### src/rtl/ctrl_gen2_if.sv
// Input/output handshake bundle for the ctrl_gen2 controller.
// The slave side is the controller; the master side is the I/O fabric.
interface ctrl_gen2_if #(
    parameter int DATA_W = 8
);
    logic              in_valid;
    logic [DATA_W-1:0] in_data;
    logic              in_ready;
    logic [DATA_W-1:0] in_buf;
    logic              out_ack;

    modport master (
        output in_valid,
        output in_data,
        output out_ack,
        input  in_ready,
        input  in_buf
    );

    modport slave (
        input  in_valid,
        input  in_data,
        input  out_ack,
        output in_ready,
        output in_buf
    );
endinterface

### src/rtl/ctrl_gen2.sv
// Multi-cycle CPU control unit: fetch wait, decode, execute,
// plus blocking input/output handshakes. Outputs are registered.
module ctrl_gen2 #(
    parameter int DATA_W     = 8,
    parameter int FETCH_WAIT = 1
) (
    input  logic              clk,
    input  logic              rst,
    input  logic [3:0]        op,
    input  logic [DATA_W-1:0] alu_res,
    ctrl_gen2_if.slave        io,
    output logic [2:0]        estado,
    output logic [1:0]        sel_dt_wr,
    output logic              wr,
    output logic              ld_pc,
    output logic              sel_jmp,
    output logic              sel_desv,
    output logic              ld_output,
    output logic              sel_reg_wr,
    output logic [2:0]        cmd_ula
);

    typedef enum logic [2:0] {
        CLR      = 3'd0,
        FETCH    = 3'd1,
        DECODE   = 3'd2,
        EXEC     = 3'd3,
        IN_WAIT  = 3'd4,
        OUT_WAIT = 3'd5
    } state_t;

    localparam logic [3:0] FW_LOAD = 4'(FETCH_WAIT - 1);

    state_t     state;
    logic [3:0] cnt;
    logic       neg;
    logic       zero;
    logic       take;

    assign estado = state;
    assign neg    = alu_res[DATA_W-1];
    assign zero   = (alu_res == '0);

    // Branch condition for the conditional-branch opcodes.
    always_comb begin
        take = 1'b0;
        case (op)
            4'h9:    take = neg;
            4'hA:    take = !neg && !zero;
            4'hB:    take = zero;
            4'hC:    take = !zero;
            default: take = 1'b0;
        endcase
    end

    // Controller FSM; each output is set on the edge entering the
    // state in which it must be visible.
    always_ff @(posedge clk or negedge rst) begin
        if (!rst) begin
            state       <= FETCH;
            cnt         <= FW_LOAD;
            sel_dt_wr   <= 2'b00;
            wr          <= 1'b0;
            ld_pc       <= 1'b0;
            sel_jmp     <= 1'b0;
            sel_desv    <= 1'b0;
            ld_output   <= 1'b0;
            sel_reg_wr  <= 1'b0;
            cmd_ula     <= 3'd0;
            io.in_ready <= 1'b0;
            io.in_buf   <= '0;
        end else begin
            case (state)
                CLR, EXEC: begin
                    state       <= (state == CLR) ? FETCH : CLR;
                    cnt         <= FW_LOAD;
                    sel_dt_wr   <= 2'b00;
                    wr          <= 1'b0;
                    ld_pc       <= 1'b0;
                    sel_jmp     <= 1'b0;
                    sel_desv    <= 1'b0;
                    ld_output   <= 1'b0;
                    sel_reg_wr  <= 1'b0;
                    cmd_ula     <= 3'd0;
                    io.in_ready <= 1'b0;
                end
                FETCH: begin
                    if (cnt == 4'd0) begin
                        state <= DECODE;
                    end else begin
                        cnt <= cnt - 4'd1;
                    end
                end
                DECODE: begin
                    case (op)
                        4'h1, 4'h2, 4'h3, 4'h4, 4'h5, 4'h6: begin
                            cmd_ula <= op[2:0];
                            wr      <= 1'b1;
                        end
                        4'h7: begin
                            cmd_ula <= 3'd0;
                            wr      <= 1'b1;
                        end
                        4'h8: begin
                            sel_reg_wr <= 1'b1;
                            sel_dt_wr  <= 2'b01;
                            wr         <= 1'b1;
                        end
                        4'hE: begin
                            sel_dt_wr   <= 2'b10;
                            io.in_ready <= 1'b1;
                        end
                        4'hF: begin
                            cmd_ula   <= 3'd0;
                            ld_output <= 1'b1;
                        end
                        default: ;
                    endcase
                    if (op == 4'hE) begin
                        state <= IN_WAIT;
                    end else if (op == 4'hF) begin
                        state <= OUT_WAIT;
                    end else begin
                        state    <= EXEC;
                        ld_pc    <= 1'b1;
                        sel_jmp  <= (op == 4'hD);
                        sel_desv <= take;
                    end
                end
                IN_WAIT: begin
                    if (io.in_valid) begin
                        io.in_buf   <= io.in_data;
                        io.in_ready <= 1'b0;
                        wr          <= 1'b1;
                        ld_pc       <= 1'b1;
                        state       <= EXEC;
                    end
                end
                OUT_WAIT: begin
                    ld_output <= 1'b0;
                    if (io.out_ack) begin
                        ld_pc <= 1'b1;
                        state <= EXEC;
                    end
                end
                default: state <= CLR;
            endcase
        end
    end

endmodule

### src/flat_wrapper.sv
// flat-port wrapper written by rule: the top's interface ports become plain ports
module ctrl_gen2_flat 
#(
    parameter int DATA_W     = 8,
    parameter int FETCH_WAIT = 1
)
  (clk, rst, op, alu_res, estado, sel_dt_wr, wr, ld_pc, sel_jmp, sel_desv, ld_output, sel_reg_wr, cmd_ula, io_in_valid, io_in_data, io_out_ack, io_in_ready, io_in_buf);
  ctrl_gen2_if #(.DATA_W(DATA_W)) io_i ();
  input  logic clk;
  input  logic rst;
  input  logic [3:0] op;
  input  logic [DATA_W-1:0] alu_res;
  output logic [2:0] estado;
  output logic [1:0] sel_dt_wr;
  output logic wr;
  output logic ld_pc;
  output logic sel_jmp;
  output logic sel_desv;
  output logic ld_output;
  output logic sel_reg_wr;
  output logic [2:0] cmd_ula;
  input wire logic [$bits(io_i.in_valid)-1:0] io_in_valid;
  input wire logic [$bits(io_i.in_data)-1:0] io_in_data;
  input wire logic [$bits(io_i.out_ack)-1:0] io_out_ack;
  output wire logic [$bits(io_i.in_ready)-1:0] io_in_ready;
  output wire logic [$bits(io_i.in_buf)-1:0] io_in_buf;
  assign io_i.in_valid = io_in_valid;
  assign io_i.in_data = io_in_data;
  assign io_i.out_ack = io_out_ack;
  assign io_in_ready = io_i.in_ready;
  assign io_in_buf = io_i.in_buf;
  ctrl_gen2 #(.DATA_W(DATA_W), .FETCH_WAIT(FETCH_WAIT)) u_core (.clk(clk), .rst(rst), .op(op), .alu_res(alu_res), .io(io_i), .estado(estado), .sel_dt_wr(sel_dt_wr), .wr(wr), .ld_pc(ld_pc), .sel_jmp(sel_jmp), .sel_desv(sel_desv), .ld_output(ld_output), .sel_reg_wr(sel_reg_wr), .cmd_ula(cmd_ula));
endmodule
### config.mk
export PLATFORM = ihp-sg13g2
export DESIGN_NAME = ctrl_gen2_flat
export DESIGN_NICKNAME = d
export VERILOG_FILES = /design/src/rtl/ctrl_gen2_if.sv /design/src/rtl/ctrl_gen2.sv /design/src/flat_wrapper.sv
export SDC_FILE = /design/constraint.sdc
export NUM_CORES = 1
export LEC_CHECK = 0
export ABC_AREA = 1
export BUFFER_PORTS_ARGS = -buffer_cell sg13g2_buf_2
export CAP_MARGIN = 10
export CORE_MARGIN = 20
export CORE_UTILIZATION = 45
export DETAILED_ROUTE_END_ITERATION = 10
export GPL_TIMING_DRIVEN = 1
export PLACE_DENSITY = 0.79
export SYNTH_ARGS = -nofsm -noshare
export SYNTH_HDL_FRONTEND = slang
export SYNTH_SLANG_ARGS = --single-unit
### constraint.sdc
create_clock -name clk -period 2.85 [get_ports clk]
set_clock_uncertainty 0.05 [all_clocks]
set_input_delay 0 -clock clk [delete_from_list [all_inputs] [get_ports clk]]
set_output_delay 0 -clock clk [all_outputs]
set_load 0.01 [all_outputs]
==> flow_summary.toml, run 1 <==
[synthesis]
synthTopCellsByCount = "nand2_1, dfrbpq_1, inv_1"
syn_area_mm2 = 0.00254
yosysSeqAreaShare_pct = 52.0
syn-num-nets = 191
synth.top_cells.by_area = "dfrbpq_1, nand2_1, o21ai_1"
yosysMostFrequentCell = "nand2_1"
ys.warnings.count = 1
synth_cell_types = 19
synth_area_per_cell_um2 = 15.2
synth_cells = 167
yosysTopAreaCellShare_pct = 52.0
yosys.area.top_type = "dfrbpq_1"
synth-main-ff-cell = "dfrbpq_1"
synth-seq-cells = 27

[setup_path]
crit_path_max_fanout = 8
critPathRequiredTime_ps = 2880
critPathCaptureType = "register"
worstPathArrival_ps = 1220
worstPathBufferInverterCount = 1
cpPeakStageDelay_ps = 270
crit_type = "register to register"
rrSetupSlack_ps = 1660
worst_path_max_delay_cell = "dfrbpq_1"
rr_endpoint = "u_core.io.in_buf[1]$_DFFE_PN0P_"
worstPathCellList = "nand2_1 -> nor2_1 -> nand2_2 -> buf_1 -> mux2_1"
path_delay_family = "simple AND/OR/NAND/NOR gates"
reg2regPathDepth = 5
r2r-start = "u_core.estado[2]$_DFFE_PN0P_"
startpoint_type = "register"

[routing]
wl_um = 5010
dr.pass1.iters = 4
drc = 0
antenna_left = 0
drt_iter0_markers = 67
dr_wl_metal4_um = 112
viasPerCell = 5.30
wire_per_inst_um = 21.3
wl_metal3_um = 2480
drt-metal2-wl_um = 2410
vias = 1246

[final_layout]
n_antenna_cell = 0
final_util_pct = 60.1
drive_gt1_share_pct = 26.0
nets = 260
area_delta_synth_final_pct = 27.1
fill_cells = 294
fin_cells = 235

[sta]
clock.fmax_ghz = 0.842
period_needed_ps = 1190
tns_ps = 0
hold_violations = 0
tightest_slew_ps = 320
finalCritPeriodShare_pct = 41.7
slew_viol_final = 0
rsz0062_at_grt = "false"
drv_fanout = 0
relSlewSlack_pct = 87.2
setup_viol = 0

[power]
leakage_uw = 0.153
power_density_mw_per_mm2 = 359
ir_worst_vdd_v = 0.00308

[clock_tree]
cts_setup_buffers = 0
cts_buffer_depth = 2
cts_tree = "built"
clkLatencyLatePin_ps = 190
cts_buffers = 5
clkSlewWorstSetupHoldPaths_ps = 50
post_cts_resized = 0
cts_max_level = 2
clockRootBuffer = "buf_4"
cts_sinks = 27

[floorplan]
die_h_um = 115
nWellTaps = 0
core_mm2 = 0.00538
start_util_pct = 47.3
die_area_mm2 = 0.0133
row_count = 19
ios = 47
die_x_um = 115

[place]
gp_congestion = 0.525
dp_cells = 217
hpwl_um = 4130
portBuffers = 46

[hold_path]
hp-start = "io_out_ack"
hp-class = "input pin to register"
holdPathStages = 4
hold_end = "u_core.estado[2]$_DFFE_PN0P_"

[run]
maxCapViolCount = 0

[global_routing]
grt_max_degree = 9
grt_util_all_layers_pct = 5.51
grt_pass1_wl_um = 7860
antenna_found_initial = 0
grt_pass1_vias = 1289
gr-total-overflow = 0

[outcome]
status = "finished clean"
==> cell usage in the layout, fill, tap and decap left out <==
cell / count
dfrbpq_1: 27
inv_4: 1
inv_2: 1
nor2b_1: 2
and2_1: 2
and3_1: 1
nand2_1: 32
nand2b_1: 4
dlygate4sd3_1: 12
nand3b_1: 2
buf_1: 6
nand2_2: 5
nor2_1: 15
nand3_1: 9
inv_1: 28
mux2_1: 8
xnor2_1: 1
nor2_2: 3
o21ai_1: 18
buf_4: 5
buf_2: 46
a21oi_1: 7
==> power by group <==
group	total [uW]	switching [uW]	internal, uW
Sequential	675	38.2	636
Combinational	341	197	144
Clock	142	76.4	65.9
Total	1160	312	846
==> sequential cells by signal (all words and copies together), names as in the netlist <==
register and flops:
u_core.io.in_buf 8, u_core.cnt 4, u_core.cmd_ula 3, u_core.estado 3
u_core.sel_dt_wr 2, u_core.io.in_ready 1, u_core.ld_output 1, u_core.ld_pc 1
u_core.sel_desv 1, u_core.sel_jmp 1, u_core.sel_reg_wr 1, u_core.wr 1
==> cell type report <==
class | count | area (um2) | area share (%)
clock inverter | 1 | 5.44 | 0.169
sequential | 27 | 1320 | 41.0
inverter | 29 | 165 | 5.11
multi-input combinational | 109 | 1010 | 31.2
clock buffer | 5 | 72.6 | 2.25
timing repair buffer | 64 | 657 | 20.3
==> metrics by stage <==
stage	hold slack [ps]	area, um2	worst slack [ps]	total power, uW
final	31.1	3230	1660	1160
after global routing	38.2	3230	1610	1220
after CTS	23.9	3230	1660	1170
after detailed placement	143	2960	1680	1020
after global placement	143	2960	1740	1000
after floorplan	47.0	2540	1900	899
==> logic make-up (layout without fill, tap and decap cells) <==
group	count (synthesis)	count (layout)	synth area share (%)
compound gates	25	25	8.92
buf+inv	31	99	8.35
xor+xnor	1	1	0.571
flops	27	27	52.0
mux	8	8	5.71
simple gates	75	75	24.4
==> worst min-delay path, stage by stage <==
cell	delay, ps
buf_2	50
nor2_1	40
a21oi_1	70
nand2_1	80
==> metal layers <==
layer   GRT usage (%)  up-vias  part of all wire (%)
Metal1              -      686                     -
Metal2           13.0      543                    48
Metal3           9.47       17                    50
Metal4              0        0                   2.2
Metal5              0        -                     0
==> how the worst max path moves through the flow <==
stage	from	to	slack, ps	cells after the start
after global routing	u_core.estado[2]$_DFFE_PN0P_	u_core.io.in_buf[7]$_DFFE_PN0P_	1610	5
after global placement	u_core.estado[2]$_DFFE_PN0P_	u_core.io.in_buf[1]$_DFFE_PN0P_	1740	5
after floorplan	u_core.estado[2]$_DFFE_PN0P_	u_core.io.in_ready$_DFFE_PN0P_	1900	7
final	u_core.estado[2]$_DFFE_PN0P_	u_core.io.in_buf[1]$_DFFE_PN0P_	1660	5
after detailed placement	u_core.estado[2]$_DFFE_PN0P_	u_core.io.in_buf[7]$_DFFE_PN0P_	1680	5
after CTS	u_core.estado[2]$_DFFE_PN0P_	u_core.io.in_buf[7]$_DFFE_PN0P_	1660	5
==> what timing repair did <==
item                                   in CTS  in global routing
hold buffers                               12                  0
endpoints found under the hold margin      14                  0
setup endpoints to repair                   0                  0
Power figures use the tool's default switching activity.
==> run 2, diff against run 1 <==
- PLACE_DENSITY: 0.79 -> 0.82
- clock period: 2.85 -> 1 ns (I/O delays scaled with it)
==> run 2 against run 1 <==
  * Global-route usage down 0.16 points
  * Clock-buffer cell count unchanged
  * Worst setup slack worse by 1600 ps
  * Combinational power rose to 3.4 times the previous value
  * Cell area up 5.6%
  * Non-clock buffer count up 16
  * Final cell count up 6.8%
  * Maximum frequency up 24%
  * Largest power group unchanged
  * Via count up 2.9%
  * First-iteration DRC count up 10%
  * Largest cell class unchanged
  * Worst hold slack worse by 1.4 ps
  * Critical path type unchanged
  * Highest routed layer unchanged
==> flow_summary.toml, run 2 (synthesis gave the netlist of run 1 again) <==
[outcome]
status = "finished clean"

[setup_path]
rr_endpoint = "u_core.estado[1]$_DFFE_PN0P_"
reg2regPathDepth = 6
rrSetupSlack_ps = 40
crit_path_max_fanout = 4
worstPathArrival_ps = 1000
critPathCaptureType = "register"
worstPathCellList = "nand3b_1 -> inv_2 -> nand3_1 -> buf_1 -> a21oi_2 -> nor2b_1"
worst_path_max_delay_cell = "dfrbpq_2"
crit_type = "register to register"
r2r-start = "u_core.estado[1]$_DFFE_PN0P_"
startpoint_type = "register"
critPathRequiredTime_ps = 1040
cpPeakStageDelay_ps = 220

[final_layout]
n_antenna_cell = 0
drive_gt1_share_pct = 30.7
nets = 276
largest_reg_flops = 8
final_common_cell = "buf_2"
layout_common_cells = "buf_2, nand2_1, inv_1"
regMostFlops = "u_core.io.in_buf"
fin_area_mm2 = 0.00341
area_delta_synth_final_pct = 34.2
reg_top3 = "u_core.io.in_buf x8, u_core.cnt x4"

[routing]
drt_iter0_markers = 74
wire_per_inst_um = 20.3
wl_um = 5110
antenna_left = 0
dr.pass1.iters = 4
drc = 0
viasPerCell = 5.11
vias = 1282

[sta]
whs_ps = 29.7
tightest_slew_ps = 209
clock.fmax_ghz = 1.04
rsz0062_at_grt = "true"
relSlewSlack_pct = 91.7
slew_viol_final = 0
period_needed_ps = 961
setup_viol = 0
hold_violations = 0
drv_fanout = 0
setup_slack_ps = 39.2
finalCritPeriodShare_pct = 96.1

[clock_tree]
cts_max_level = 2
clkLatencyLatePin_ps = 200
clkSlewWorstSetupHoldPaths_ps = 50
cts_tree = "built"
cts_sinks = 27
clockRootBuffer = "buf_4"
cts_buffers = 5
cts_buffer_depth = 2

[floorplan]
die_h_um = 115
die_x_um = 115
ios = 47
core_mm2 = 0.00538
start_util_pct = 47.3
die_area_mm2 = 0.0133
nWellTaps = 0
row_count = 19

[global_routing]
grt_most_used_layer = "Metal2"
grt_util_all_layers_pct = 5.35
grt_pass1_vias = 1279
grt_pass1_wl_um = 7620
gr-total-overflow = 0
antenna_found_initial = 0
gr-usage-metal3_pct = 7.84
grt_max_degree = 9
gr-usage-metal4_pct = 0
metal2_usage_pct = 14.4

[place]
dpl_worst_slack_ps = 26.9
portBuffers = 46
gp_congestion = 0.508
placed_area_mm2 = 0.00302
hpwl_um = 3800

[hold_path]
hp-start = "io_out_ack"
holdPathStages = 4
hold_end = "u_core.estado[2]$_DFFE_PN0P_"
hp-class = "input pin to register"

[power]
total_power_uw = 3480
power_density_mw_per_mm2 = 1020
leakage_uw = 0.143
ir_worst_vdd_v = 0.0121

[run]
maxCapViolCount = 0
[run 2: cell count changes in the layout (fill, tap and decap cells not counted), sizes merged]
cell  before  now
buf       57   73
[run 2: stage by stage]
stage                     util, %  TNS (ps)  std cells
after floorplan                 -         0        167
after global placement       56.2         0        225
after detailed placement     56.2         0        225
after CTS                    61.6         0        245
after global routing         63.4      -153        251
final                        63.4         0        251
[run 2: worst max path at each step]
stage	startpoint	endpoint	slack [ps]	depth (start not counted)
6_report	u_core.estado[1]$_DFFE_PN0P_	u_core.estado[1]$_DFFE_PN0P_	40	6
2_1_floorplan	u_core.estado[2]$_DFFE_PN0P_	u_core.io.in_ready$_DFFE_PN0P_	50	7
3_5_place_dp	u_core.estado[1]$_DFFE_PN0P_	u_core.sel_dt_wr[0]$_DFFE_PN0P_	30	6
4_1_cts	u_core.estado[1]$_DFFE_PN0P_	u_core.sel_jmp$_DFFE_PN0P_	4	6
3_3_place_gp	u_core.estado[0]$_DFFE_PN1P_	u_core.ld_output$_DFFE_PN0P_	4	5
5_1_grt	u_core.estado[1]$_DFFE_PN0P_	u_core.sel_jmp$_DFFE_PN0P_	-30	6
[run 2: layout make-up]
class / instances / area [um2]
Fill cell: 282 / 1970
Sequential cell: 27 / 1330
Multi-Input combinational cell: 109 / 1040
Timing Repair Buffer: 80 / 800
Inverter: 29 / 169
Clock buffer: 5 / 72.6
Clock inverter: 1 / 5.44
[run 2: layer usage]
metal | share of wire [%] | wire length (um)
Metal2 | 59 | 3010
Metal3 | 40 | 2060
Metal4 | 0.90 | 46
Metal5 | 0 | 0
[run 2: critical path, delay by kind of cell, from the launching register on]
family,cells,cell delay (ps)
compound gates,1,60
buf+inv,2,190
simple gates,3,330
flops,1,220
[run 2: where the power goes]
part / internal (uW) / total (uW) / switching [uW]
Sequential: 1820 / 1930 / 106
Combinational: 521 / 1150 / 626
Clock: 188 / 406 / 218
[run 2: repair_timing]
action                                  in CTS  in global routing
endpoints found under the hold margin       16                  0
setup buffers                                2                  7
endpoints found under the setup margin       1                 25
hold buffers                                12                  0
pin swaps                                    1                  7
resized for setup                            0                 15
cloned                                       0                  0
==> run 3, diff against run 2 <==
- CORE_UTILIZATION: 45 -> 30
- PLACE_DENSITY: 0.82 -> 0.6
==> run 3 against run 2 <==
  * Maximum frequency shrank 0.21%
  * Final cell count is the same
  * Sequential power is essentially flat
  * First-iteration DRC count shrank 30%
  * Global-route usage shrank 1.1 points
  * Clock-buffer cell count is the same
  * Sequential share of layout area grew 0.29 points
==> flow_summary.toml, run 3 (synthesis gave the netlist of run 1 again) <==
[global_routing]
gr-total-overflow = 0
grt_util_all_layers_pct = 4.29
grt_pass1_wl_um = 8110
grt_pass1_vias = 1329
grt_max_degree = 9
antenna_found_initial = 0

[setup_path]
critPathRequiredTime_ps = 1020
critPathCaptureType = "register"
rrSetupSlack_ps = 40
reg2regPathDepth = 7
crit_path_max_fanout = 4
rr_endpoint = "u_core.cnt[2]$_DFFE_PN0P_"
r2r-start = "u_core.estado[1]$_DFFE_PN0P_"
startpoint_type = "register"
worstPathArrival_ps = 990
crit_type = "register to register"

[sta]
whs_ps = 12.4
rsz0062_at_grt = "true"
drv_fanout = 0
relSlewSlack_pct = 91.7
tightest_slew_ps = 208
clock.fmax_ghz = 1.04
hold_violations = 0
setup_viol = 0
period_needed_ps = 963
slew_viol_final = 0
finalCritPeriodShare_pct = 96.3

[power]
total_power_uw = 3460
combPwrFrac_pct = 32.6
leakage_uw = 0.302
ir_worst_vdd_v = 0.00659
intPower_uw = 2520
power_density_mw_per_mm2 = 1020
clkPwrFrac_pct = 11.9
power_frac_seq_pct = 55.5
power_switching_uw = 940
switching_share_pct = 27.1

[floorplan]
die_x_um = 132
nWellTaps = 0
row_count = 23
start_util_pct = 31.9
die_h_um = 132
ios = 47
die_area_mm2 = 0.0174
core_mm2 = 0.00797

[routing]
dr.pass1.iters = 3
wl_metal3_um = 2540
drt_iter0_markers = 52
vias = 1267
wl_um = 5240
drt-metal2-wl_um = 2670
viasPerCell = 5.05
antenna_left = 0
dr_wl_metal4_um = 35
drc = 0
wire_per_inst_um = 20.9

[final_layout]
drive_gt1_share_pct = 29.9
n_antenna_cell = 0
layout_common_cells = "buf_2, nand2_1, inv_1"
largest_reg_flops = 8
nets = 276
area_delta_synth_final_pct = 33.2
reg_top3 = "u_core.io.in_buf x8, u_core.cnt x4"
fill_cells = 522
regMostFlops = "u_core.io.in_buf"
final_common_cell = "buf_2"

[place]
portBuffers = 46
hpwl_um = 4190
gp_congestion = 0.505

[hold_path]
hp-class = "input pin to async pin"

[clock_tree]
clkSlewWorstSetupHoldPaths_ps = 50
clockRootBuffer = "buf_4"
cts_max_level = 2
cts_buffer_depth = 2
cts_sinks = 27
cts_tree = "built"
clkLatencyLatePin_ps = 200
cts_buffers = 5

[outcome]
status = "finished clean"

[run]
maxCapViolCount = 0
run 3: power groups by stage:
| stage | Sequential (uW) | Combinational (uW) | Clock (uW) |
|---|---|---|---|
| after floorplan | 1960 | 602 | 0 |
| after global placement | 1930 | 999 | 0 |
| after detailed placement | 1940 | 996 | 0 |
| after CTS | 1910 | 1030 | 434 |
| after global routing | 1940 | 1260 | 463 |
| final | 1920 | 1130 | 412 |
run 3: critical path: stages (launching register included):
cell and delay, ps:
dfrbpq_2 210, nor2_2 110, inv_1 70, nor2_2 70
nand2_2 80, nand2_2 70, nand3_1 90, a21oi_1 80
run 3: final cells by class:
cell class / count / area (um2) / share of cell area, %
clock inverter: 1 / 5.44 / 0.161
multi-input combinational: 109 / 1040 / 30.8
inverter: 29 / 165 / 4.88
clock buffer: 5 / 72.6 / 2.14
timing repair buffer: 80 / 771 / 22.8
sequential: 27 / 1330 / 39.2
run 3: worst max-delay path by stage:
stage | slack (ps) | start | to
after floorplan | 50 | u_core.estado[2]$_DFFE_PN0P_ | u_core.io.in_ready$_DFFE_PN0P_
after global placement | 30 | u_core.estado[1]$_DFFE_PN0P_ | u_core.sel_jmp$_DFFE_PN0P_
after detailed placement | 30 | u_core.estado[1]$_DFFE_PN0P_ | u_core.sel_jmp$_DFFE_PN0P_
after CTS | 0.05 | u_core.estado[1]$_DFFE_PN0P_ | u_core.sel_jmp$_DFFE_PN0P_
after global routing | -20 | u_core.estado[1]$_DFFE_PN0P_ | u_core.sel_jmp$_DFFE_PN0P_
final | 40 | u_core.estado[1]$_DFFE_PN0P_ | u_core.cnt[2]$_DFFE_PN0P_
run 3: layer usage:
layer   share of wire [%]  GRT usage, %  up-vias
Metal5                  0             0        -
Metal4               0.67             0        0
Metal3                 48          7.36        5
Metal2                 51          10.1      547
Metal1                  -             -      715
run 3: through the flow:
step / setup slack (ps) / cells / area (um2) / TNS (ps) / utilization (%)
CTS: 0.0528 / 242 / 3280 / 0 / 41.2
finish: 37.2 / 251 / 3390 / 0 / 42.5
detailed placement: 34.6 / 225 / 3020 / 0 / 37.9
global route: -21.1 / 251 / 3390 / -107 / 42.5
global placement: 29.0 / 225 / 3020 / 0 / 37.9
floorplan: 47.7 / 167 / 2540 / 0 / -
run 3: what timing repair did:
item	in CTS	in global routing
endpoints found under the hold margin	12	0
endpoints found under the setup margin	0	24
hold buffers	11	0
gates resized for setup	0	15
setup buffers	0	11
